[src/rtl/counter_sequencer_pkg.sv]
// Shared types and constants for the counter run-control sequencer.
package counter_pkg;

  typedef enum logic [1:0] {
    IDLE = 2'd0,
    RUN  = 2'd1,
    DONE = 2'd2
  } state_e;

  localparam logic MODE_ONESHOT  = 1'b0;
  localparam logic MODE_PERIODIC = 1'b1;

  localparam logic DIR_UP   = 1'b0;
  localparam logic DIR_DOWN = 1'b1;

endpackage

[src/rtl/counter_sequencer_if.sv]
// Control/status bundle between the board-level controller and the sequencer.
interface counter_sequencer_if #(
  parameter int WIDTH      = 4,
  parameter int PRESCALE_W = 8
);

  logic                  start;
  logic                  stop;
  logic                  mode;
  logic                  dir;
  logic [WIDTH-1:0]      load_val;
  logic [WIDTH-1:0]      term_val;
  logic [PRESCALE_W-1:0] prescale;

  logic                  start_ack;
  logic [WIDTH-1:0]      Q;
  logic                  busy;
  logic                  done;
  logic                  tc;

  modport master (
    output start, stop, mode, dir, load_val, term_val, prescale,
    input  start_ack, Q, busy, done, tc
  );

  modport slave (
    input  start, stop, mode, dir, load_val, term_val, prescale,
    output start_ack, Q, busy, done, tc
  );

endinterface

[src/rtl/counter_sequencer_core.sv]
// Loadable WIDTH-bit up/down counter; wraps modulo 2^WIDTH.
module counter_core
  import counter_pkg::*;
#(
  parameter int WIDTH = 4
) (
  input  logic             Clk,
  input  logic             Clr,
  input  logic             load,
  input  logic [WIDTH-1:0] load_val,
  input  logic             en,
  input  logic             dir,
  output logic [WIDTH-1:0] Q
);

  localparam logic [WIDTH-1:0] ONE = WIDTH'(1);

  logic [WIDTH-1:0] q_q;
  logic [WIDTH-1:0] q_d;

  // Next count: load wins over a step; otherwise hold.
  always_comb begin
    q_d = q_q;
    if (load) begin
      q_d = load_val;
    end else if (en) begin
      q_d = (dir == DIR_DOWN) ? (q_q - ONE) : (q_q + ONE);
    end
  end

  // Count register, cleared asynchronously.
  always_ff @(posedge Clk or negedge Clr) begin
    if (!Clr) begin
      q_q <= '0;
    end else begin
      q_q <= q_d;
    end
  end

  assign Q = q_q;

endmodule

[src/rtl/counter_sequencer.sv]
// Run-control sequencer: latches a run configuration on start, paces the
// counter with a prescaler and flags terminal count.
module counter_sequencer
  import counter_pkg::*;
#(
  parameter int WIDTH      = 4,
  parameter int PRESCALE_W = 8
) (
  input logic                Clk,
  input logic                Clr,
  counter_sequencer_if.slave bus
);

  localparam logic [PRESCALE_W-1:0] PSC_ONE = PRESCALE_W'(1);

  state_e                state_q;
  logic [PRESCALE_W-1:0] psc_q;
  logic                  busy_q;
  logic                  done_q;
  logic                  tc_q;
  logic                  ack_q;

  logic                  shd_mode_q;
  logic                  shd_dir_q;
  logic [WIDTH-1:0]      shd_load_q;
  logic [WIDTH-1:0]      shd_term_q;
  logic [PRESCALE_W-1:0] shd_psc_q;

  logic                  abort_d;
  logic                  accept_d;
  logic                  tick_d;
  logic                  at_term_d;
  logic                  core_load_d;
  logic                  core_en_d;
  logic [WIDTH-1:0]      core_load_val_d;
  logic [WIDTH-1:0]      q;

  // Decode this cycle's events; stop outranks both start and a due tick.
  always_comb begin
    abort_d         = bus.stop && (state_q != IDLE);
    accept_d        = bus.start && !bus.stop && (state_q != RUN);
    tick_d          = (state_q == RUN) && !bus.stop && (psc_q == shd_psc_q);
    at_term_d       = (q == shd_term_q);
    core_load_d     = accept_d || (tick_d && at_term_d && (shd_mode_q == MODE_PERIODIC));
    core_load_val_d = accept_d ? bus.load_val : shd_load_q;
    core_en_d       = tick_d && !at_term_d;
  end

  // Shadow configuration, refreshed only when a start is accepted.
  always_ff @(posedge Clk) begin
    if (accept_d) begin
      shd_mode_q <= bus.mode;
      shd_dir_q  <= bus.dir;
      shd_load_q <= bus.load_val;
      shd_term_q <= bus.term_val;
      shd_psc_q  <= bus.prescale;
    end
  end

  // Sequencer FSM with prescaler and registered status outputs.
  always_ff @(posedge Clk or negedge Clr) begin
    if (!Clr) begin
      state_q <= IDLE;
      psc_q   <= '0;
      busy_q  <= 1'b0;
      done_q  <= 1'b0;
      tc_q    <= 1'b0;
      ack_q   <= 1'b0;
    end else begin
      ack_q <= 1'b0;
      tc_q  <= 1'b0;
      if (abort_d) begin
        state_q <= IDLE;
        busy_q  <= 1'b0;
        done_q  <= 1'b0;
      end else if (accept_d) begin
        state_q <= RUN;
        psc_q   <= '0;
        busy_q  <= 1'b1;
        done_q  <= 1'b0;
        ack_q   <= 1'b1;
      end else if (state_q == RUN) begin
        if (tick_d) begin
          psc_q <= '0;
          if (at_term_d) begin
            tc_q <= 1'b1;
            if (shd_mode_q == MODE_ONESHOT) begin
              state_q <= DONE;
              busy_q  <= 1'b0;
              done_q  <= 1'b1;
            end
          end
        end else begin
          psc_q <= psc_q + PSC_ONE;
        end
      end
    end
  end

  counter_core #(
    .WIDTH(WIDTH)
  ) u_core (
    .Clk      (Clk),
    .Clr      (Clr),
    .load     (core_load_d),
    .load_val (core_load_val_d),
    .en       (core_en_d),
    .dir      (shd_dir_q),
    .Q        (q)
  );

  assign bus.Q         = q;
  assign bus.busy      = busy_q;
  assign bus.done      = done_q;
  assign bus.tc        = tc_q;
  assign bus.start_ack = ack_q;

endmodule

[src/flat_wrapper.sv]
// flat-port wrapper written by rule: the top's interface ports become plain ports
module counter_sequencer_flat import counter_pkg::*;
#(
  parameter int WIDTH      = 4,
  parameter int PRESCALE_W = 8
)
  (Clk, Clr, bus_start, bus_stop, bus_mode, bus_dir, bus_load_val, bus_term_val, bus_prescale, bus_start_ack, bus_Q, bus_busy, bus_done, bus_tc);
  counter_sequencer_if #(.WIDTH(WIDTH), .PRESCALE_W(PRESCALE_W)) bus_i ();
  input logic Clk;
  input logic Clr;
  input wire logic [$bits(bus_i.start)-1:0] bus_start;
  input wire logic [$bits(bus_i.stop)-1:0] bus_stop;
  input wire logic [$bits(bus_i.mode)-1:0] bus_mode;
  input wire logic [$bits(bus_i.dir)-1:0] bus_dir;
  input wire logic [$bits(bus_i.load_val)-1:0] bus_load_val;
  input wire logic [$bits(bus_i.term_val)-1:0] bus_term_val;
  input wire logic [$bits(bus_i.prescale)-1:0] bus_prescale;
  output wire logic [$bits(bus_i.start_ack)-1:0] bus_start_ack;
  output wire logic [$bits(bus_i.Q)-1:0] bus_Q;
  output wire logic [$bits(bus_i.busy)-1:0] bus_busy;
  output wire logic [$bits(bus_i.done)-1:0] bus_done;
  output wire logic [$bits(bus_i.tc)-1:0] bus_tc;
  assign bus_i.start = bus_start;
  assign bus_i.stop = bus_stop;
  assign bus_i.mode = bus_mode;
  assign bus_i.dir = bus_dir;
  assign bus_i.load_val = bus_load_val;
  assign bus_i.term_val = bus_term_val;
  assign bus_i.prescale = bus_prescale;
  assign bus_start_ack = bus_i.start_ack;
  assign bus_Q = bus_i.Q;
  assign bus_busy = bus_i.busy;
  assign bus_done = bus_i.done;
  assign bus_tc = bus_i.tc;
  counter_sequencer #(.WIDTH(WIDTH), .PRESCALE_W(PRESCALE_W)) u_core (.Clk(Clk), .Clr(Clr), .bus(bus_i));
endmodule
[config.mk]
export PLATFORM = asap7
export DESIGN_NAME = counter_sequencer_flat
export DESIGN_NICKNAME = d
export VERILOG_FILES = /design/src/rtl/counter_sequencer_pkg.sv /design/src/rtl/counter_sequencer_if.sv /design/src/rtl/counter_sequencer_core.sv /design/src/rtl/counter_sequencer.sv /design/src/flat_wrapper.sv
export SDC_FILE = /design/constraint.sdc
export NUM_CORES = 1
export LEC_CHECK = 0
export BUFFER_PORTS_ARGS = -buffer_cell BUFx2_ASAP7_75t_R
export CAP_MARGIN = 20
export CORE_MARGIN = 2.5
export CORE_UTILIZATION = 35
export CORNER = WC
export DETAILED_ROUTE_END_ITERATION = 7
export SYNTH_ARGS = -nofsm -noshare
export SYNTH_HDL_FRONTEND = slang
export SYNTH_SLANG_ARGS = --single-unit
[constraint.sdc]
# times in ps, capacitances in fF
create_clock -name Clk -period 550 [get_ports Clk]
set_input_delay 0 -clock Clk [delete_from_list [all_inputs] [get_ports Clk]]
set_output_delay 0 -clock Clk [all_outputs]
set_load 0.5 [all_outputs]
# Word-level counts from Yosys, hierarchy flattened
# Cells that the tools add are included.
# classes
n_addsub	3
n_eq_ne	5
muxes	32
n_bitwise	1
n_reduce_logical	19
# ops
op	count
$mux W8	3
$mux W1	19
$mux W4	4
$mux W2	6
$reduce_bool A3 Y1	3
$add A8 B1 Y8 const B	1
$eq A8 B8 Y1	1
$logic_and A1 B1 Y1	8
$reduce_bool A2 Y1	3
$add A4 B1 Y4 const B	1
$eq A4 B4 Y1	1
$reduce_and A4 Y1	1
$sub A4 B1 Y4 const B	1
$ne A3 B3 Y1 const B	1
$eq A2 B1 Y1 const B	1
$logic_not A1 Y1	2
$ne A2 B1 Y1 const B	1
$reduce_and A2 Y1	1
$logic_or A1 B1 Y1	1
$not A1 Y1	1
# word_totals
register_bits	36
input_bits	22
output_inout_bits	8
wordCells	72

# Logic depth before layout (Yosys ltp)
# Gate-level depths: netlist of run 1.
# logic_depth
word_depth	7
depth_mapped	8
depth_no_buf	6

# By module
# From an unflattened synthesis of run 1, not the netlist that was laid out.
# unflattened
cells_unflattened	170
area_unflattened_um2	24.494
# modules_own_cells
mod	n_inst	cells_per_inst	area_each_um2
counter_sequencer	1	136	20.106
counter_core	1	34	4.389

# Worst setup path after synthesis of run 1
# Ideal clock, no wire load.
# synth_path
path_kind	reg2reg
from	register u_core.u_core.q_q[1], in the netlist u_core.u_core.Q[1]
to	register u_core.u_core.q_q[2], in the netlist u_core.u_core.Q[2]
setup_time_ps	34.2
arrival_ps	452.7
required_time_ps	515.8
setup_slack_ps	63.2
path_stages_with_launch	7
path_buffers	0
period_less_slack_ps	486.8
path_cell_list	DFFASRHQNx1 XOR2x2 OR4x2 OR5x1 NAND2x2 AO21x1 AO22x2
# synth_via
elab_chain_cells	5
# synth_rtl
element	line	rtl
start: declaration	counter_sequencer_core.sv:18	logic [WIDTH-1:0] q_q;
start signal: assignment	counter_sequencer_core.sv:36	q_q <= q_d;
branches (longest 5 deep; another with $add A4 B1 Y4)	--	
# Several ways; the timed one is not identified. The select of a mux whose other input is x is not followed.
# A chain may end at the register's enable or synchronous reset.

# Worst setup path after layout of run 1
# layout_path
from	register u_core.u_core.q_q[2], in the netlist u_core.u_core.Q[2]
to	register u_core.u_core.q_q[2], in the netlist u_core.u_core.Q[2]
# Same word-level chain as after synthesis.

==> results of run 1 <==
==> how the worst min path moves through the flow <==
stage | from | end | cells after the start
global placement | Clr | u_core.bus.start_ack | 1
detailed placement | Clr | u_core.bus.start_ack | 1
floorplan | Clr | u_core.bus.start_ack | 0
CTS | bus_mode | u_core.shd_mode_q | 4
finish | bus_term_val[2] | u_core.shd_term_q[2] | 4
global route | bus_term_val[2] | u_core.shd_term_q[2] | 4
==> state kept, by name (all words and copies together) (netlist names) <==
name                  count
u_core.shd_mode_q         1
u_core.bus.start_ack      1
u_core.state_q            2
u_core.shd_term_q         4
u_core.shd_psc_q          8
u_core.u_core.Q           4
u_core.bus.tc             1
u_core.shd_load_q         4
u_core.psc_q              8
u_core.shd_dir_q          1
==> kinds of logic (layout without fill, tap and decap cells) <==
kind of cell    Yosys count  in the layout  share of synthesized area, %
compound gates           37             37                          15.1
flops                    34             34                          44.0
fa+ha+maj                 1              1                         0.794
xor+xnor                 20             20                          12.5
simple gates             59             59                          22.0
other cells               1             16                         0.170
buf+inv                  22            104                          5.50
==> worst reg2reg max path, stage by stage (launching register included) <==
cell,delay (ps)
DFFASRHQNx1,130
XOR2x2,59
OR4x2,65
OR5x1,102
NAND2x2,43
AO21x1,38
AO22x2,32
==> layout make-up <==
class | count | area, sq um
multi-input cells | 117 | 12.9
repair buffers | 82 | 5.98
tie cells | 16 | 0.700
fillers | 372 | 34.8
well taps | 60 | 1.75
inverters | 15 | 0.685
flip-flops and latches | 34 | 11.3
clock buffers | 7 | 0.554
==> routing by layer <==
metal	share of wire (%)	up-vias
M1	-	755
M2	43	912
M3	44	61
M4	7.7	17
M5	4.6	0
M6	0	0
M7	0	-
==> layout by cell type (no fill, tap or decap), types with 2 or more instances in the layout <==
cell	instances
TIEHIx1	16
OR4x2	3
XNOR2x2	9
OR5x1	2
DFFASRHQNx1	16
BUFx2	88
AO22x2	2
NOR2x1	18
AND2x2	3
AND3x1	3
INVx2	2
XOR2x2	11
OR2x2	2
OR3x1	7
DFFHQNx1	18
AO21x1	19
NAND2x1	11
NOR3x1	2
OR4x1	2
OAI21x1	6
OA21x2	5
AND4x1	4
INVx1	13
==> repair_timing <==
action                                 4_1_cts  5_1_grt
endpoints found under the hold margin       38        7
setup endpoints to repair                    0        0
hold buffers                                42        7
==> through the flow <==
stage	instances	setup WS (ps)	hold WS, ps	total power, mW
finish	331	61.2	2.61	0.191
detailed placement	275	65.7	23.5	0.160
global route	331	50.3	0.536	0.199
global placement	275	70.7	23.7	0.160
floorplan	189	63.2	-28.2	0.147
CTS	324	64.0	0.877	0.192
==> power by group <==
| part | switching [mW] | internal [mW] |
|---|---|---|
| Sequential | 0.0129 | 0.0688 |
| Clock | 0.0179 | 0.0112 |
| Combinational | 0.0300 | 0.0500 |
==> summary.md, run 1 <==
| Metric | Value |
|---|---|
| Postcts setup bufs | 0 |
| Ports | 30 |
| Seq cells post-synth | 34 |
| Clk root buf | BUFx2 |
| Syn Inst Count | 174 |
| Clock Sinks | 34 |
| Worst-margin pin slew | 122 ps |
| Hpwl dp | 366 um |
| Final setup viols | 0 |
| M3 usage | 5.90% |
| Placer Congestion | 0.552 |
| 1st-iter DRT viols | 56 |
| Routed wl M3 | 214 um |
| Grt M4 use | 1.39% |
| Die W | 13.6 um |
| CTS tree | built |
| Total number of vias | 1,745 |
| Dominant synthesized flop cell | DFFHQNx1 |
| Reg2reg path depth | 6 |
| Slowest stage cell, crit path | DFFASRHQNx1 |
| Most numerous cell in the Yosys netlist | AO21x1 |
| Peak supply drop | 0.00138 V |
| Total GRT Usage | 3.33% |
| CP Capture Type | register |
| Ranking of synthesized cells by area | DFFASRHQNx1 (24%), DFFHQNx1 (20%), XOR2x2 (6.9%) |
| Top post-synthesis cells by count | AO21x1 (19), DFFHQNx1 (18), NOR2x1 (18) |
| Area delta synth->final | 31.9% |
| CP Depth | 6 |
| Fmax achieved | 2.05 GHz |
| Reg2reg start | u_core.u_core.Q[2] |
| Worst Setup EP | u_core.u_core.Q[2] |
| WP buf/inv | 0 |
| Max-slew headroom | 62.0% |
| Antenna fix cells | 0 |
| Number of H-tree levels | 2 |
| Tcrit/Tclk final | 88.9% |
| Count of different cell masters after synthesis | 35 |
| Vias in the first global route | 1,666 |
| Leak pwr | 337 nW |
| Worst EP arrival | 544 ps |
| Wire per inst | 1.46 um |
| Total wire length | 483 um |
| Crit Path Max Fanout | 6 |
| Design Area, Final | 33.9 sq um |
| WL M2 | 209 um |
| Power Dens Cells | 5640 nW/um^2 |
| Area leader, netlist | DFFASRHQNx1 |
| Row cnt | 30 |
| Number of buffers added on ports | 29 |
| CP startpoint | u_core.u_core.Q[2] |
| Reg clk slew, reported paths | 47 ps |
| Worst skew pair latency | 76 ps |
| Part of the Yosys area used for sequential elements | 44.0% |
| Worst setup SP type | register |
| Final nets | 294 |
| Min cycle time layout | 489 ps |
| M2 Usage GRT | 7.63% |
| Synthesized area | 25.7 sq um |
| Async SR Flop Fraction | 47.1% |
| Core Region | 68.7 sq um |
| Initial Utilization | 37.4% |
| Share of cells above drive strength 1 | 48.3% |
| Setup Skew | 6.48 ps |
| DRC | 0 |
| Max_cap viols | 0 |
| Average instance area after synthesis | 0.148 sq um |
| Critical path type | register to register |
| Synth top area share | 23.6% |
| Die ar. | 184 sq um |
| DIE HEIGHT | 13.6 um |
| RSZ-0062 raised after global routing | no |
| Yosys warns | 1 |
| DP Area | 29.8 sq um |
| Longest Clk Path Bufs | 2 |
| Setup TNS | 0 ps |
| Hold Crit Class | input port to register |
| First-pass GRT wire length | 793 um |
| Status | finished clean |
| Max Slew Vio Count | 0 |
| R2R Path End | u_core.u_core.Q[2] |
| DR vias/cell | 5.27 |
| Largest net degree at the start of global routing | 19 |
| Register-to-register setup slack | 61 ps |
| Final hold violations | 0 |
| Num CTS Buffers | 5 |
| Max incr delay on CP | 130 ps |
| Busiest grt layer | M2 |
| DR WL M4 | 37 um |
| CP required | 606 ps |
| Post-DRT Antenna Nets | 0 |
| Grt ovf | 0 |
| Critical path cell sequence | XOR2x2 -> OR4x2 -> OR5x1 -> NAND2x2 -> AO21x1 -> AO22x2 |
| CP delay by family, top | simple AND/OR/NAND/NOR gates |
| Finished Core Util | 49.4% |
| Post-cts resize count | 0 |
| DR pass1 iterations | 3 |
No activity file was read; power rests on OpenSTA's default activity.
==> run 2: changes to the inputs <==
CAP_MARGIN = unset   (was 20)
CORE_UTILIZATION = 50   (was 35)
PLACE_DENSITY = 0.73   (was unset)
==> summary.md, run 2 (synthesized netlist as in run 1, its figures left out) <==
| Metric | Value |
|---|---|
| Status | finished clean |
| Setup TNS | 0 ps (unchanged) |
| 1st-iter DRT viols | 56 (unchanged) |
| Leak pwr | 349 nW (+3.6%) |
| Min-Delay Startpoint | bus_load_val[0] |
| DIE HEIGHT | 12.2 um (-10%) |
| Final nets | 300 (+2.0%) |
| Critical path cell sequence | XOR2x2 -> OR4x2 -> OR5x1 -> NAND2x2 -> AO21x1 -> AO22x2 |
| Worst setup SP type | register |
| Hold Crit Class | input port to register |
| CTS tree | built |
| Peak supply drop | 0.00155 V (+13%) |
| Layout fillers | 238 (-36%) |
| Number of buffers added on ports | 29 (unchanged) |
| Most common cell after layout, fill and taps aside | BUFx2 |
| Wire per inst | 1.64 um (+12%) |
| Worst EP arrival | 545 ps (about the same) |
| Total GRT Usage | 4.26% (+0.93 points) |
| DRC | 0 (unchanged) |
| Slowest stage cell, crit path | DFFASRHQNx1 |
| DR vias/cell | 5.87 (+11%) |
| Power Dens Cells | 5930 nW/um^2 (+5.2%) |
| Hpwl dp | 382 um (+4.4%) |
| Total number of vias | 1,926 (+10%) |
| Num CTS Buffers | 5 (unchanged) |
| Max Slew Vio Count | 0 (unchanged) |
| Post-DRT Antenna Nets | 0 (unchanged) |
| Design Power | 0.204 mW (+6.5%) |
| Reg2reg start | u_core.u_core.Q[3] |
| Largest net degree at the start of global routing | 18 (-1) |
| Die ar. | 148 sq um (-20%) |
| RSZ-0062 raised after global routing | no |
| Share of cells above drive strength 1 | 49.6% (+1.3 points) |
| Placer Congestion | 0.515 (-6.8%) |
| DR pass1 iterations | 4 (+1) |
| Antenna fix cells | 0 (unchanged) |
| Number of H-tree levels | 2 (unchanged) |
| Total wire length | 537 um (+11%) |
| CP Capture Type | register |
| Initial Utilization | 53.4% (+16 points) |
| Post-cts resize count | 0 (unchanged) |
| Ports | 30 (unchanged) |
| Row cnt | 25 (-17%) |
| Tcrit/Tclk final | 89.9% (+1.0 points) |
| Area delta synth->final | 33.5% |
| Critical path type | register to register |
| Final hold violations | 0 (unchanged) |
| Max-slew headroom | 61.8% (-0.12 points) |
| Setup Skew | 7.26 ps (+0.775 ps) |
| Max_cap viols | 0 (unchanged) |
| CP required | 601 ps (-5 ps) |
| Postcts setup bufs | 0 (unchanged) |
| Worst skew pair latency | 76 ps (about the same) |
| Grt ovf | 0 (unchanged) |
| First-pass GRT wire length | 830 um (+4.7%) |
| Reg clk slew, reported paths | 49 ps (about the same) |
| Clock Sinks | 34 (unchanged) |
| Worst-margin pin slew | 122 ps (+0.396 ps) |
| Final setup viols | 0 (unchanged) |
| Commonest non-fill, non-tap cells in the layout | BUFx2 (94), AO21x1 (19), NOR2x1 (18), DFFHQNx1 (18) |
| Vias in the first global route | 1,742 (+4.6%) |
| Largest registers | u_core.psc_q (8), u_core.shd_psc_q (8) |
| Max incr delay on CP | 127 ps (-3 ps) |
| Core Region | 48.1 sq um (-30%) |
| Crit Path Max Fanout | 6 (unchanged) |
| CP startpoint | u_core.u_core.Q[3] |
| Fmax achieved | 2.02 GHz (-1.1%) |
| Clk root buf | BUFx2 |
| Longest Clk Path Bufs | 2 (unchanged) |
| Min cycle time layout | 494 ps (+5.49 ps) |
| Die W | 12.2 um (-10%) |
[run 2: area by class of cell]
type / count / area, sq um / share of cell area (%)
Inverter: 15 / 0.685 / 2.00
Tie cell: 16 / 0.700 / 2.04
Sequential cell: 34 / 11.3 / 33.0
Multi-Input combinational cell: 117 / 12.9 / 37.7
Tap cell: 50 / 1.46 / 4.25
Timing Repair Buffer: 88 / 6.42 / 18.7
Clock buffer: 8 / 0.816 / 2.38
[run 2: layer usage]
metal  global-route usage [%]  wire length (um)  vias up
M4                       2.31                66       16
M2                       9.13               201     1035
M7                          0                 0        -
M1                          -                 -      768
M3                       8.14               252      107
M5                       1.19                16        0
M6                          0                 0        0
[run 2: timing repair]
item / in CTS / in global routing
hold buffers: 47 / 8
endpoints found under the hold margin: 38 / 8
setup endpoints to repair: 0 / 0
[run 2: final timing paths]
kind	cells after the start	end	slack, ps
setup / recovery	6	u_core.u_core.Q[2]	56
hold / removal	4	u_core.shd_load_q[0]	8
setup reg to reg	6	u_core.u_core.Q[2]	56
hold reg to reg	2	u_core.shd_load_q[1]	94
max in group asynchronous	5	u_core.psc_q[7]	488
min in group asynchronous	5	u_core.state_q[1]	20
[run 2: stage by stage]
stage / util (%) / cells / hold WS, ps / instance area, sq um / worst slack (ps)
6_report: 71.3 / 328 / 8.50 / 34.3 / 55.7
5_1_grt: 71.3 / 328 / 3.26 / 34.3 / 39.2
4_1_cts: 70.1 / 320 / 0.139 / 33.7 / 59.9
3_5_place_dp: 61.3 / 265 / 23.0 / 29.5 / 64.7
3_3_place_gp: 61.3 / 265 / 22.5 / 29.5 / 75.8
2_1_floorplan: - / 189 / -28.2 / 26.4 / 63.2
[run 2: worst max-delay path, delay by kind of cell (launching register included)]
| kind | cells | cell delay (ps) |
|---|---|---|
| flops | 1 | 127 |
| simple gates | 3 | 210 |
| xor+xnor | 1 | 57 |
| compound gates | 2 | 73 |
[run 2: report_power, final]
part / internal, mW / switching [mW] / total (mW)
Clock: 0.0193 / 0.0185 / 0.0378
Combinational: 0.0514 / 0.0321 / 0.0837
Sequential: 0.0688 / 0.0132 / 0.0821
==> run 3: changes to the inputs <==
CTS_BUF_LIST = BUFx8_ASAP7_75t_R BUFx16f_ASAP7_75t_R   (was unset)
==> summary.md, run 3 (synthesized netlist as in run 1, its figures left out) <==
| Metric | Value |
|---|---|
| Post-DRT Antenna Nets | 0 (unchanged) |
| Setup TNS | 0 ps (unchanged) |
| Psw | 0.0643 mW (+0.86%) |
| Worst EP arrival | 528 ps (-17 ps) |
| Clock group share of total power | 23.3% (+4.7 points) |
| Antenna fix cells | 0 (unchanged) |
| DRC | 0 (unchanged) |
| Critical path type | register to register |
| Wire per inst | 1.65 um (+0.49%) |
| 1st-iter DRT viols | 60 (+7.1%) |
| Status | finished clean |
| Core Region | 48.1 sq um (unchanged) |
| Area delta synth->final | 29.7% |
| Number of H-tree levels | 2 (unchanged) |
| Total GRT Usage | 4.22% (-0.037 points) |
| Internal power | 0.148 mW (+6.1%) |
| Final setup viols | 0 (unchanged) |
| Worst-margin pin slew | 123 ps (+1.25 ps) |
| CP Capture Type | register |
| Final hold violations | 0 (unchanged) |
| Reg clk slew, reported paths | 21 ps (-27 ps) |
| Max_cap viols | 0 (unchanged) |
| Min cycle time layout | 490 ps (-4.45 ps) |
| Peak supply drop | 0.00174 V (+12%) |
| DR vias/cell | 5.83 (-0.68%) |
| Logic pwr share | 37.9% (-3.2 points) |
| Total number of vias | 1,808 (-6.1%) |
| Commonest non-fill, non-tap cells in the layout | BUFx2 (70), AO21x1 (19), NOR2x1 (18), DFFHQNx1 (18) |
| DIE HEIGHT | 12.2 um (unchanged) |
| Crit Path Max Fanout | 6 (unchanged) |
| Max Slew Vio Count | 0 (unchanged) |
| Longest Clk Path Bufs | 2 (unchanged) |
| Die W | 12.2 um (unchanged) |
| Layout fillers | 243 (+2.1%) |
| Total wire length | 510 um (-5.0%) |
| Max incr delay on CP | 113 ps (-13 ps) |
| Max-slew headroom | 61.4% (-0.39 points) |
| Seq pwr share | 38.8% (-1.5 points) |
| Largest net degree at the start of global routing | 18 (unchanged) |
| Critical path cell sequence | XOR2x2 -> OR4x1 -> OR5x1 -> NAND2x2 -> AO21x1 -> AO22x2 |
| Leak pwr | 339 nW (-2.9%) |
| CTS tree | built |
| Share of cells above drive strength 1 | 45.8% (-3.9 points) |
| Most common cell after layout, fill and taps aside | BUFx2 |
| Num CTS Buffers | 5 (unchanged) |
| Postcts setup bufs | 0 (unchanged) |
| Post-cts resize count | 0 (unchanged) |
| Hpwl dp | 382 um (unchanged) |
| Hold Buf Count CTS | 36 (-23%) |
| Row cnt | 25 (unchanged) |
| RSZ-0062 raised after global routing | no |
| Placer Congestion | 0.515 (unchanged) |
| Worst setup SP type | register |
| Initial Utilization | 53.4% (unchanged) |
| Worst skew pair latency | 66 ps (-10 ps) |
| Vias in the first global route | 1,674 (-3.9%) |
| Switching part of the total power | 30.2% (-1.1 points) |
| DR pass1 iterations | 3 (-1) |
| Ports | 30 (unchanged) |
| Clock Sinks | 34 (unchanged) |
| Setup Skew | 2.36 ps (-4.90 ps) |
| Finished Core Util | 69.3% (-2.0 points) |
| CP required | 588 ps (-13 ps) |
| Tcrit/Tclk final | 89.1% (-0.81 points) |
| Fmax achieved | 2.04 GHz (+0.91%) |
| Power Dens Cells | 6380 nW/um^2 (+7.5%) |
| Largest registers | u_core.psc_q (8), u_core.shd_psc_q (8) |
| Clk root buf | BUFx8 |
| Number of buffers added on ports | 29 (unchanged) |
| Hold Crit Class | input port to register |
| Grt ovf | 0 (unchanged) |
| CP delay by family, top | simple AND/OR/NAND/NOR gates |
| Slowest stage cell, crit path | DFFASRHQNx1 |
| First-pass GRT wire length | 810 um (-2.4%) |
| Die ar. | 148 sq um (unchanged) |
| Final nets | 282 (-6.0%) |
| WP buf/inv | 0 (unchanged) |
run 3: layout make-up:
class                           count  area, sq um  share of cell area [%]
Multi-Input combinational cell    117         12.9                    38.8
Tie cell                           16        0.700                    2.10
Clock buffer                        6         1.05                    3.15
Timing Repair Buffer               70         5.10                    15.3
Tap cell                           50         1.46                    4.37
Sequential cell                    34         11.3                    33.9
Clock inverter                      2        0.102                   0.306
Inverter                           15        0.685                    2.06
run 3: path summary, 6_finish.rpt:
check                                      from                   end  slack, ps  cells past startpoint
setup / recovery                u_core.psc_q[0]    u_core.u_core.Q[2]         60                      6
min in group asynchronous                   Clr       u_core.psc_q[0]         16                      4
setup reg to reg                u_core.psc_q[0]    u_core.u_core.Q[2]         60                      6
max in group asynchronous                   Clr       u_core.psc_q[2]        504                      4
hold / removal                  bus_load_val[2]  u_core.shd_load_q[2]        0.6                      3
hold reg to reg            u_core.shd_load_q[3]  u_core.shd_load_q[3]         95                      2
run 3: metrics by stage:
stage               instance area, sq um  hold slack [ps]  cells  worst slack, ps  total power, mW
CTS                                 33.3            0.531    309             64.2            0.212
global placement                    29.5             22.5    265             75.8            0.159
detailed placement                  29.5             23.0    265             64.7            0.161
floorplan                           26.4            -28.2    189             63.2            0.147
global route                        33.3            0.134    310             51.6            0.219
finish                              33.3            0.628    310             60.1            0.213
run 3: layer usage:
layer	track usage (%)	vias to the layer above	routed length, um
M4	2.26	20	58
M6	0	0	0
M2	8.97	955	199
M1	-	732	-
M7	0	-	0
M5	1.65	0	20
M3	7.82	101	231
run 3: worst reg2reg max path, stage delays in order, from the launching register on:
cell         delay [ps]
DFFASRHQNx1         113
XOR2x2               52
OR4x1                73
OR5x1               105
NAND2x2              45
AO21x1               38
AO22x2               35
run 3: power groups by stage:
| stage | clock network, mW | registers, mW | logic, mW |
|---|---|---|---|
| detailed placement | 0 | 0.0837 | 0.0769 |
| floorplan | 0 | 0.0842 | 0.0624 |
| global route | 0.0516 | 0.0834 | 0.0842 |
| CTS | 0.0494 | 0.0826 | 0.0805 |
| finish | 0.0496 | 0.0826 | 0.0805 |
| global placement | 0 | 0.0835 | 0.0755 |
